[src/rtl/alu_pkg.sv]
`default_nettype none
// ============================================================================
// Module   : alu_pkg
// Brief    : Op codes shared with the ALU control decoder, FSM state encoding
//            and default datapath widths for alu_exec_unit.
// Revision : 1.0 - initial release
// ============================================================================
package alu_pkg;

  localparam int WIDTH_DEF   = 32;
  localparam int SHAMT_W_DEF = 5;

  localparam logic [3:0] c_OP_AND = 4'b0000;
  localparam logic [3:0] c_OP_ADD = 4'b0001;
  localparam logic [3:0] c_OP_SUB = 4'b0010;
  localparam logic [3:0] c_OP_OR  = 4'b0011;
  localparam logic [3:0] c_OP_SLL = 4'b0101;
  localparam logic [3:0] c_OP_SRL = 4'b0110;
  localparam logic [3:0] c_OP_SRA = 4'b1000;
  localparam logic [3:0] c_OP_SLT = 4'b1001;

  typedef enum logic [1:0] {
    S_IDLE  = 2'd0,
    S_SHIFT = 2'd1,
    S_DONE  = 2'd2
  } alu_state_t;

  function automatic logic is_shift(input logic [3:0] op);
    return (op == c_OP_SLL) || (op == c_OP_SRL) || (op == c_OP_SRA);
  endfunction

endpackage
`default_nettype wire

[src/rtl/alu_shifter.sv]
`default_nettype none
// ============================================================================
// Module   : alu_shifter
// Brief    : Shift datapath. One-bit step by default; full barrel shift by
//            i_shamt when ALU_BARREL_SHIFT_EN is defined.
// Revision : 1.0 - initial release
// ============================================================================
module alu_shifter
  import alu_pkg::*;
#(
  parameter int WIDTH   = WIDTH_DEF
`ifdef ALU_BARREL_SHIFT_EN
 ,parameter int SHAMT_W = SHAMT_W_DEF
`endif
) (
  input  logic [3:0]         i_op,
  input  logic [WIDTH-1:0]   i_data,
`ifdef ALU_BARREL_SHIFT_EN
  input  logic [SHAMT_W-1:0] i_shamt,
`endif
  output logic [WIDTH-1:0]   o_data
);

`ifdef ALU_BARREL_SHIFT_EN
  always_comb begin
    o_data = i_data;
    case (i_op)
      c_OP_SLL: o_data = i_data << i_shamt;
      c_OP_SRL: o_data = i_data >> i_shamt;
      c_OP_SRA: o_data = $signed(i_data) >>> i_shamt;
      default:  o_data = i_data;
    endcase
  end
`else
  always_comb begin
    o_data = i_data;
    case (i_op)
      c_OP_SLL: o_data = {i_data[WIDTH-2:0], 1'b0};
      c_OP_SRL: o_data = {1'b0, i_data[WIDTH-1:1]};
      c_OP_SRA: o_data = {i_data[WIDTH-1], i_data[WIDTH-1:1]};
      default:  o_data = i_data;
    endcase
  end
`endif

endmodule
`default_nettype wire

[src/rtl/alu_exec_unit.sv]
`default_nettype none
// ============================================================================
// Module   : alu_exec_unit
// Brief    : EX-stage ALU with valid/ready in and out; shifts are iterative
//            unless ALU_BARREL_SHIFT_EN is defined (single-cycle barrel).
// Revision : 1.0 - initial release
// ============================================================================
module alu_exec_unit
  import alu_pkg::*;
#(
  parameter int WIDTH   = WIDTH_DEF,
  parameter int SHAMT_W = SHAMT_W_DEF
) (
  input  logic             Clk,
  input  logic             Reset_n,
  input  logic             InValid,
  output logic             InReady,
  input  logic [3:0]       ALUControl,
  input  logic [WIDTH-1:0] A,
  input  logic [WIDTH-1:0] B,
  output logic             OutValid,
  input  logic             OutReady,
  output logic [WIDTH-1:0] Result,
  output logic             Zero,
  output logic             Overflow,
  output logic             IllegalOp
);

  alu_state_t          r_state;
  logic                r_in_ready;
  logic                r_out_valid;
  logic [WIDTH-1:0]    r_result;
  logic                r_zero;
  logic                r_ovf;
  logic                r_illegal;
`ifndef ALU_BARREL_SHIFT_EN
  logic [3:0]          r_op;
  logic [SHAMT_W-1:0]  r_cnt;
`endif

  logic [WIDTH-1:0]    w_sum;
  logic [WIDTH-1:0]    w_diff;
  logic [WIDTH-1:0]    w_res;
  logic                w_ovf;
  logic                w_illegal;
  logic                w_go_shift;
  logic [SHAMT_W-1:0]  w_shamt;
  logic [WIDTH-1:0]    w_shift_out;

  assign w_sum   = A + B;
  assign w_diff  = A - B;
  assign w_shamt = B[SHAMT_W-1:0];

`ifdef ALU_BARREL_SHIFT_EN
  alu_shifter #(.WIDTH(WIDTH), .SHAMT_W(SHAMT_W)) u_shifter (
    .i_op    (ALUControl),
    .i_data  (A),
    .i_shamt (w_shamt),
    .o_data  (w_shift_out)
  );
  assign w_go_shift = 1'b0;
`else
  // Iterative mode: the shifter steps the working value held in r_result.
  alu_shifter #(.WIDTH(WIDTH)) u_shifter (
    .i_op   (r_op),
    .i_data (r_result),
    .o_data (w_shift_out)
  );
  assign w_go_shift = is_shift(ALUControl) && (w_shamt != '0);
`endif

  always_comb begin
    w_res     = '0;
    w_ovf     = 1'b0;
    w_illegal = 1'b0;
    case (ALUControl)
      c_OP_AND: w_res = A & B;
      c_OP_OR:  w_res = A | B;
      c_OP_ADD: begin
        w_res = w_sum;
        w_ovf = (A[WIDTH-1] == B[WIDTH-1]) && (w_sum[WIDTH-1] != A[WIDTH-1]);
      end
      c_OP_SUB: begin
        w_res = w_diff;
        w_ovf = (A[WIDTH-1] != B[WIDTH-1]) && (w_diff[WIDTH-1] != A[WIDTH-1]);
      end
      c_OP_SLT: w_res = {{(WIDTH-1){1'b0}}, ($signed(A) < $signed(B))};
`ifdef ALU_BARREL_SHIFT_EN
      c_OP_SLL, c_OP_SRL, c_OP_SRA: w_res = w_shift_out;
`else
      // Seed value for the iterative shift; also the answer when shamt is 0.
      c_OP_SLL, c_OP_SRL, c_OP_SRA: w_res = A;
`endif
      default:  w_illegal = 1'b1;
    endcase
  end

  always_ff @(posedge Clk or negedge Reset_n) begin
    if (!Reset_n) begin
      r_state     <= S_IDLE;
      r_in_ready  <= 1'b0;
      r_out_valid <= 1'b0;
      r_result    <= '0;
      r_zero      <= 1'b0;
      r_ovf       <= 1'b0;
      r_illegal   <= 1'b0;
`ifndef ALU_BARREL_SHIFT_EN
      r_op        <= 4'b0000;
      r_cnt       <= '0;
`endif
    end else begin
      case (r_state)
        S_IDLE: begin
          r_in_ready <= 1'b1;
          if (InValid && r_in_ready) begin
            r_in_ready <= 1'b0;
            r_result   <= w_res;
            r_ovf      <= w_ovf;
            r_illegal  <= w_illegal;
`ifndef ALU_BARREL_SHIFT_EN
            r_op       <= ALUControl;
            r_cnt      <= w_shamt;
`endif
            if (w_go_shift) begin
              r_state <= S_SHIFT;
            end else begin
              r_state     <= S_DONE;
              r_out_valid <= 1'b1;
              r_zero      <= (w_res == '0);
            end
          end
        end
`ifndef ALU_BARREL_SHIFT_EN
        S_SHIFT: begin
          r_result <= w_shift_out;
          r_cnt    <= r_cnt - SHAMT_W'(1);
          if (r_cnt == SHAMT_W'(1)) begin
            r_state     <= S_DONE;
            r_out_valid <= 1'b1;
            r_zero      <= (w_shift_out == '0);
          end
        end
`endif
        S_DONE: begin
          if (OutReady) begin
            r_out_valid <= 1'b0;
            r_in_ready  <= 1'b1;
            r_state     <= S_IDLE;
          end
        end
        default: begin
          r_state     <= S_IDLE;
          r_in_ready  <= 1'b0;
          r_out_valid <= 1'b0;
        end
      endcase
    end
  end

  assign InReady   = r_in_ready;
  assign OutValid  = r_out_valid;
  assign Result    = r_result;
  assign Zero      = r_zero;
  assign Overflow  = r_ovf;
  assign IllegalOp = r_illegal;

endmodule
`default_nettype wire

[config.mk]
export PLATFORM = asap7
export DESIGN_NAME = alu_exec_unit
export DESIGN_NICKNAME = d
export VERILOG_FILES = /design/src/rtl/alu_pkg.sv /design/src/rtl/alu_shifter.sv /design/src/rtl/alu_exec_unit.sv
export SDC_FILE = /design/constraint.sdc
export NUM_CORES = 1
export LEC_CHECK = 0
export BUFFER_PORTS_ARGS = -buffer_cell BUFx2_ASAP7_75t_R
export CAP_MARGIN = 20
export CORE_UTILIZATION = 40
export CORNER = TC
export CTS_CLUSTER_SIZE = 28
export DETAILED_ROUTE_END_ITERATION = 8
export GPL_ROUTABILITY_DRIVEN = 0
export PLACE_DENSITY_LB_ADDON = 0.1
export SLEW_MARGIN = 20
export SYNTH_ARGS = -nofsm -noshare
export SYNTH_HDL_FRONTEND = slang
export SYNTH_SLANG_ARGS = --single-unit
export TNS_END_PERCENT = 1
[constraint.sdc]
# times in ps, capacitances in fF
create_clock -name Clk -period 560 [get_ports Clk]
set_input_delay 56 -clock Clk [delete_from_list [all_inputs] [get_ports Clk]]
set_output_delay 56 -clock Clk [all_outputs]
set_load 5 [all_outputs]
==> results by group, run 1 <==
Final layout
  • Commonest non-fill, non-tap cells in the layout: AND2x2, AO21x1, BUFx2, INVx1, OA21x2
  • Synthesis-to-finish area growth: 7.25%
  • Register area: 18.2 sq um
  • Nets: 1404
  • Antenna Diode Count: 0
  • Fraction of layout cells with a size suffix above 1: 44.9%
  • Final instance area: 151 sq um
  • Multi-input logic area: 111 sq um
  • Final Non-Filler Cells: 1468
  • Commonest non-fill, non-tap cell in the layout: AND2x2
  • Filler instances: 1986

Floorplan
  • Initial core utilization: 40.4%
  • Die H: roughly 21 um
  • Core area: 349 sq um
  • Die extent in x: 20.8 um
  • Full die area: 431 sq um
  • # rows: 69
  • # IOs: between 100 and 150

Place
  • Place WS: between 7 and 8 ps
  • Placed cells: 1461
  • Placed Area: ~150 sq um
  • DP Wirelength: 3380 um
  • PortBufs: 108

Worst setup path
  • Setup CP Type: in -> reg
  • Max FO, Critical Path: 5
  • Crit path required time: approximately 600 ps
  • CP Capture Type: flop
  • Setup crit start kind: input port
  • Critical path arrival: 535 ps

Detailed routing
  • Via/cell ratio: 8.46
  • Remaining antenna violation count: 0
  • Residual DRC: 0
  • WL/cell: 2.85 um
  • Via count: about 12000
  • Detailed Route Iter0 Violations: 367
  • Iteration count of the initial detailed-routing pass: 4
  • Final WL: 4190 um

Global route
  • Number of global-route vias before repair: around 11000
  • Largest net degree at the start of global routing: 49
  • Overflow after GRT: 0
  • First-pass GRT wire length: between 6000 and 7000 um
  • Total GRT Usage: 11.4%

Clock tree
  • Root Buffer: BUFx4
  • CTS clk-pin slew, worst paths: around 28 ps
  • CTS tree: built
  • Post-CTS setup buffers: 0
  • Hold Buf Count CTS: 0
  • Post_cts resized: 0
  • CTS sink count: 48
  • Total CTS buffers: 5
  • CTS H-tree lvls: 2
  • Skew-Pair Late Insertion Delay: between 50 and 60 ps
  • Clk buf depth: 2

Power and ir drop
  • Cell area power density: roughly 6500 nW/um^2
  • Total leakage power: 117 nW
  • Largest vdd supply drop: 2.24 mV

Synthesis
  • Syn. warnings: 1
  • Adder-cell share of the synthesized area: 4.20%
  • Synth unique cells: 50
  • Flops & latches, synth: 48
  • Simple-gate share of the synthesized area: 25.4%
  • Synthesized cell area: 141 sq um
  • Sequential fraction of the synthesis area: 12.9%
  • Post-Syn Instances: 1224
  • Compound-cell area share of the yosys netlist: 39.7%
  • Largest family of logic cells by synthesized area: compound AO/OA/AOI/OAI gates
  • Synthesized-area fraction occupied by xor and xnor cells: 9.22%
  • Mean post-synth cell area: 0.115 sq um

STA
  • TNS Setup: 0 ps
  • Unrepaired setup endpoints after global routing: false
  • Fin crit period: a little under 500 ps
  • Fmax: 2030 MHz
  • Worst Skew: 4.16 ps
  • Worst-Margin Slew: ~230 ps
  • Period utilization: between 80% and 90%
  • Pins Over Slew Limit: 0
  • Slack of the critical path: 67.0 ps
  • Fin. Hold Viols: 0
  • Slew margin rel.: 26.6%
  • Setup-failing EPs final: 0

Run
  • Max Cap Viol: 0

Status
  • Status: completed

Worst hold path
  • Worst hold path class: in -> async
[sequential cells by signal, indices dropped and copies added, names as in the netlist, 2 cells and up]
name and count:
Result 32, r_state 2, r_op 4, r_cnt 5
[path summary, 6_finish.rpt]
| check | from | endpoint | slack, ps | cells past startpoint |
|---|---|---|---|---|
| min in group Clk | ALUControl[3] | r_op[3] | 31 | 2 |
| hold reg to reg | r_cnt[4] | r_cnt[4] | 61 | 1 |
| max in group asynchronous | Reset_n | IllegalOp | 472 | 1 |
| setup reg to reg | r_op[3] | Zero | 99 | 11 |
| hold / removal | Reset_n | Result[25] | 30 | 1 |
| setup / recovery | A[0] | Zero | 67 | 16 |
[where the power goes]
group / total (W) / switching [W] / internal, W
combinational: 0.000712 / 0.000398 / 0.000314
sequential: 0.000218 / 0.0000532 / 0.000165
clock: 0.0000587 / 0.0000331 / 0.0000255
total: 0.000989 / 0.000484 / 0.000504
[layer usage]
metal | vias up | wire length, um | part of all wire, % | GRT usage, %
M1 | 4604 | - | - | -
M2 | 7020 | 1700 | 41 | 28.4
M3 | 712 | 2040 | 49 | 23.3
M4 | 78 | 372 | 8.9 | 1.89
M5 | 0 | 76 | 1.8 | 1.65
M6 | 0 | 0 | 0 | 0
M7 | - | 0 | 0 | 0
[through the flow]
stage | util (%) | hold slack (ps) | power (W)
2_1_floorplan | - | 34.8 | 0.000805
3_3_place_gp | 43.1 | 61.5 | 0.000931
3_5_place_dp | 43.1 | 61.0 | 0.000931
4_1_cts | 43.3 | 30.3 | 0.000989
5_1_grt | 43.3 | 29.3 | 0.00103
6_report | 43.3 | 29.8 | 0.000989
[cell usage after synthesis, drive strengths merged]
cell type	count	area [sq um]
AO21	130	11.4
OR3	24	2.10
DFFASRHQN	48	18.2
TIEHI	1	0.0437
AOI221	5	1.02
XOR2	28	4.49
AO22	24	3.15
AO222	6	1.05
FA	2	0.408
NOR3	3	0.481
AO32	14	1.63
AO31	5	1.17
OA31	4	0.875
BUF	86	7.20
OAI21	28	3.27
AND2	134	11.7
AO221	24	3.51
XNOR2	52	8.50
INV	109	4.80
MAJ	42	5.51
OR2	20	1.75
AND3	39	3.43
OR5	3	0.350
AOI211	16	2.80
NOR2	47	4.11
OR4	16	1.66
OA222	6	1.05
NAND3	8	1.28
AOI21	34	3.97
OA22	28	4.08
AOI22	14	2.04
AO211	4	0.933
OA21	67	6.84
AND4	29	2.97
AND5	9	1.05
OAI22	5	0.729
OA211	55	6.42
NAND2	55	4.93
[worst max-delay path, stage by stage]
cell     delay (ps)
BUFx2            21
INVx1            13
AND2x2           23
FAx1             23
BUFx3            30
MAJx2            31
OA21x2           25
AO221x2          43
XNOR2x2          32
OA211x2          28
AND5x1           38
AND5x1           43
AND5x1           42
AND4x1           31
AND4x1           30
OA22x2           23
[cell families (layout without fill, tap and decap cells)]
| logic type | after synthesis | in the layout |
|---|---|---|
| adder cells (fa/ha/maj) | 44 | 44 |
| AO/OA/AOI/OAI | 469 | 469 |
| other | 1 | 48 |
| AND/OR/NAND/NOR | 387 | 387 |
| buffers and inverters | 195 | 254 |
| XOR/XNOR | 80 | 80 |
| flip-flops | 48 | 48 |
[cell type report]
type | count | area share (%)
multi-input cells | 980 | 73.2
clock buffers | 7 | 0.521
well taps | 138 | 2.66
tie cells | 48 | 1.39
flip-flops and latches | 48 | 12.0
inverters | 109 | 3.17
repair buffers | 138 | 6.98
Note: power is estimated with default switching activity, not from simulation.
==> run 2, diff against run 1 <==
--- a/config.mk
+++ b/config.mk
@@ -7,7 +7,7 @@
 export LEC_CHECK = 0
 export BUFFER_PORTS_ARGS = -buffer_cell BUFx2_ASAP7_75t_R
 export CAP_MARGIN = 20
-export CORE_UTILIZATION = 40
+export CORE_UTILIZATION = 62
 export CORNER = TC
 export CTS_CLUSTER_SIZE = 28
 export DETAILED_ROUTE_END_ITERATION = 8
==> run 2 against run 1 <==
  * Worst setup slack got worse by 9.7 ps
  * Hold slack improved by 0.46 ps
  * Sequential share of layout area increased by 0.082 points
  * Largest power group unchanged
  * Clock power increased by 16%
  * Critical path depth unchanged
  * Critical endpoint unchanged
  * Die area decreased by 32%
  * Sequential power about the same
  * Design area decreased by 0.68%
  * Core utilization increased by 24 points
  * Maximum frequency decreased by 1.9%
  * Total power increased by 1.1%
  * Via count increased by 0.77%
==> results by group, run 2 (synthesis gave the netlist of run 1 again) <==
Status
  • Status: completed

Run
  • Max Cap Viol: 0 (unchanged)

Power and ir drop
  • Largest vdd supply drop: 4.08 mV (+82%)
  • Cell area power density: 6660 nW/um^2 (+1.8%)
  • Total leakage power: 117 nW (-0.16%)

Floorplan
  • # rows: 55 (-20%)
  • Full die area: 292 sq um (-32%)
  • Die extent in x: 17.1 um (-18%)
  • Die H: 17.1 um (-18%)
  • # IOs: 109 (unchanged)
  • Initial core utilization: 63.2% (+23 points)
  • Core area: 223 sq um (-36%)

Final layout
  • Commonest non-fill, non-tap cells in the layout: AND2x2, AO21x1, BUFx2, INVx1, OA21x2
  • Final Non-Filler Cells: 1436 (-2.2%)
  • Largest register FFs: 32 (unchanged)
  • Antenna Diode Count: 0 (unchanged)
  • Commonest non-fill, non-tap cell in the layout: AND2x2
  • Fraction of layout cells with a size suffix above 1: 44.7% (-0.17 points)
  • Filler instances: 1299 (-35%)
  • Synthesis-to-finish area growth: 6.53%
  • Nets: 1399 (-0.36%)

Detailed routing
  • Final WL: 3700 um (-12%)
  • WL M4: 550 um (+48%)
  • Via/cell ratio: 8.71 (+3.0%)
  • Remaining antenna violation count: 0 (unchanged)
  • Routed wl M3: 1790 um (-12%)
  • Via count: 12500 (+0.77%)
  • Iteration count of the initial detailed-routing pass: 4 (unchanged)
  • Detailed Route Iter0 Violations: 357 (-2.7%)
  • M2 Wirelength: 1280 um (-25%)
  • WL/cell: 2.58 um (-9.6%)
  • Residual DRC: 0 (unchanged)

Place
  • PortBufs: 108 (unchanged)
  • Placed cells: 1428 (-2.3%)
  • DP Wirelength: 3000 um (-11%)

Worst setup path
  • Max FO, Critical Path: 5 (unchanged)
  • Setup crit start kind: input port
  • CP Capture Type: flop
  • Crit path required time: 602 ps (about the same)
  • Critical path arrival: 545 ps (+9 ps)
  • Setup CP Type: in -> reg

Clock tree
  • Clk buf depth: 2 (unchanged)
  • CTS clk-pin slew, worst paths: 29 ps (about the same)
  • CTS sink count: 48 (unchanged)
  • Post_cts resized: 0 (unchanged)
  • CTS H-tree lvls: 2 (unchanged)
  • CTS tree: built
  • Root Buffer: BUFx4
  • Total CTS buffers: 5 (unchanged)
  • Skew-Pair Late Insertion Delay: 59 ps (about the same)
  • Hold Buf Count CTS: 0 (unchanged)
  • Post-CTS setup buffers: 0 (unchanged)

STA
  • Setup-failing EPs final: 0 (unchanged)
  • Period utilization: 89.8% (+1.7 points)
  • Worst hold slack: 30.2 ps (+0.456 ps)
  • Worst Skew: 4.20 ps (+0.0366 ps)
  • Unrepaired setup endpoints after global routing: false
  • Fin crit period: 503 ps (+9.72 ps)
  • Fin. Hold Viols: 0 (unchanged)
  • Fmax: 1990 MHz (-1.9%)
  • Slew margin rel.: 29.8% (+3.2 points)
  • Pins Over Slew Limit: 0 (unchanged)
  • TNS Setup: 0 ps (unchanged)
  • Worst-Margin Slew: 225 ps (-10.4 ps)

Global route
  • Total GRT Usage: 15.1% (+3.7 points)
  • First-pass GRT wire length: 5650 um (-9.5%)
  • Largest net degree at the start of global routing: 49 (unchanged)
  • Overflow after GRT: 0 (unchanged)
  • Number of global-route vias before repair: 10900 (-0.53%)

Worst hold path
  • Worst hold path class: in -> reg
run 2: worst paths after layout:
kind	from	endpoint	slack, ps	depth (start not counted)
worst max register to register	r_op[2]	Zero	88	13
worst max-delay path	A[0]	Zero	57	16
worst min register to register	r_cnt[3]	r_cnt[3]	59	1
min in group asynchronous	Reset_n	InReady	31	1
worst min-delay path	ALUControl[3]	r_op[3]	30	2
max in group asynchronous	Reset_n	Result[14]	480	1
run 2: final cells by class:
| type | instances | area, sq um | share of cell area [%] |
|---|---|---|---|
| multi-input combinational | 980 | 111 | 73.7 |
| sequential | 48 | 18.2 | 12.1 |
| timing repair buffer | 133 | 10.1 | 6.74 |
| inverter | 109 | 4.80 | 3.20 |
| tap | 110 | 3.21 | 2.14 |
| tie | 48 | 2.10 | 1.40 |
| clock buffer | 7 | 0.919 | 0.612 |
| clock inverter | 1 | 0.102 | 0.0680 |
run 2: critical path: stages:
cell and delay (ps):
BUFx2 21, INVx1 18, AND2x2 26, FAx1 23
BUFx3 29, MAJx2 31, OA21x2 25, AO221x2 43
XNOR2x2 33, OA211x2 27, AND5x1 37, AND5x1 43
AND5x1 45, AND4x1 32, AND4x1 30, OA22x2 23
run 2: per-layer routing:
layer	up-vias	GRT usage (%)	share of wire [%]
M2	6781	36.8	34
M3	1047	30.8	48
M6	0	0	0
M5	0	2.09	2.3
M1	4598	-	-
M7	-	0	0
M4	84	3.68	15
run 2: stage by stage:
step | power [W] | worst slack [ps] | util, % | area, sq um
after floorplan | 0.000805 | 30.6 | - | 143
after global placement | 0.000919 | 5.51 | 66.9 | 149
after CTS | 0.000990 | 59.9 | 67.3 | 150
after global routing | 0.00103 | 50.8 | 67.3 | 150
final | 0.00100 | 57.3 | 67.3 | 150
after detailed placement | 0.000925 | 0.0137 | 66.9 | 149
run 2: report_power, final:
part | switching [W] | total (W) | internal, W
clock | 0.0000358 | 0.0000681 | 0.0000323
combinational | 0.000398 | 0.000714 | 0.000316
sequential | 0.0000531 | 0.000218 | 0.000164
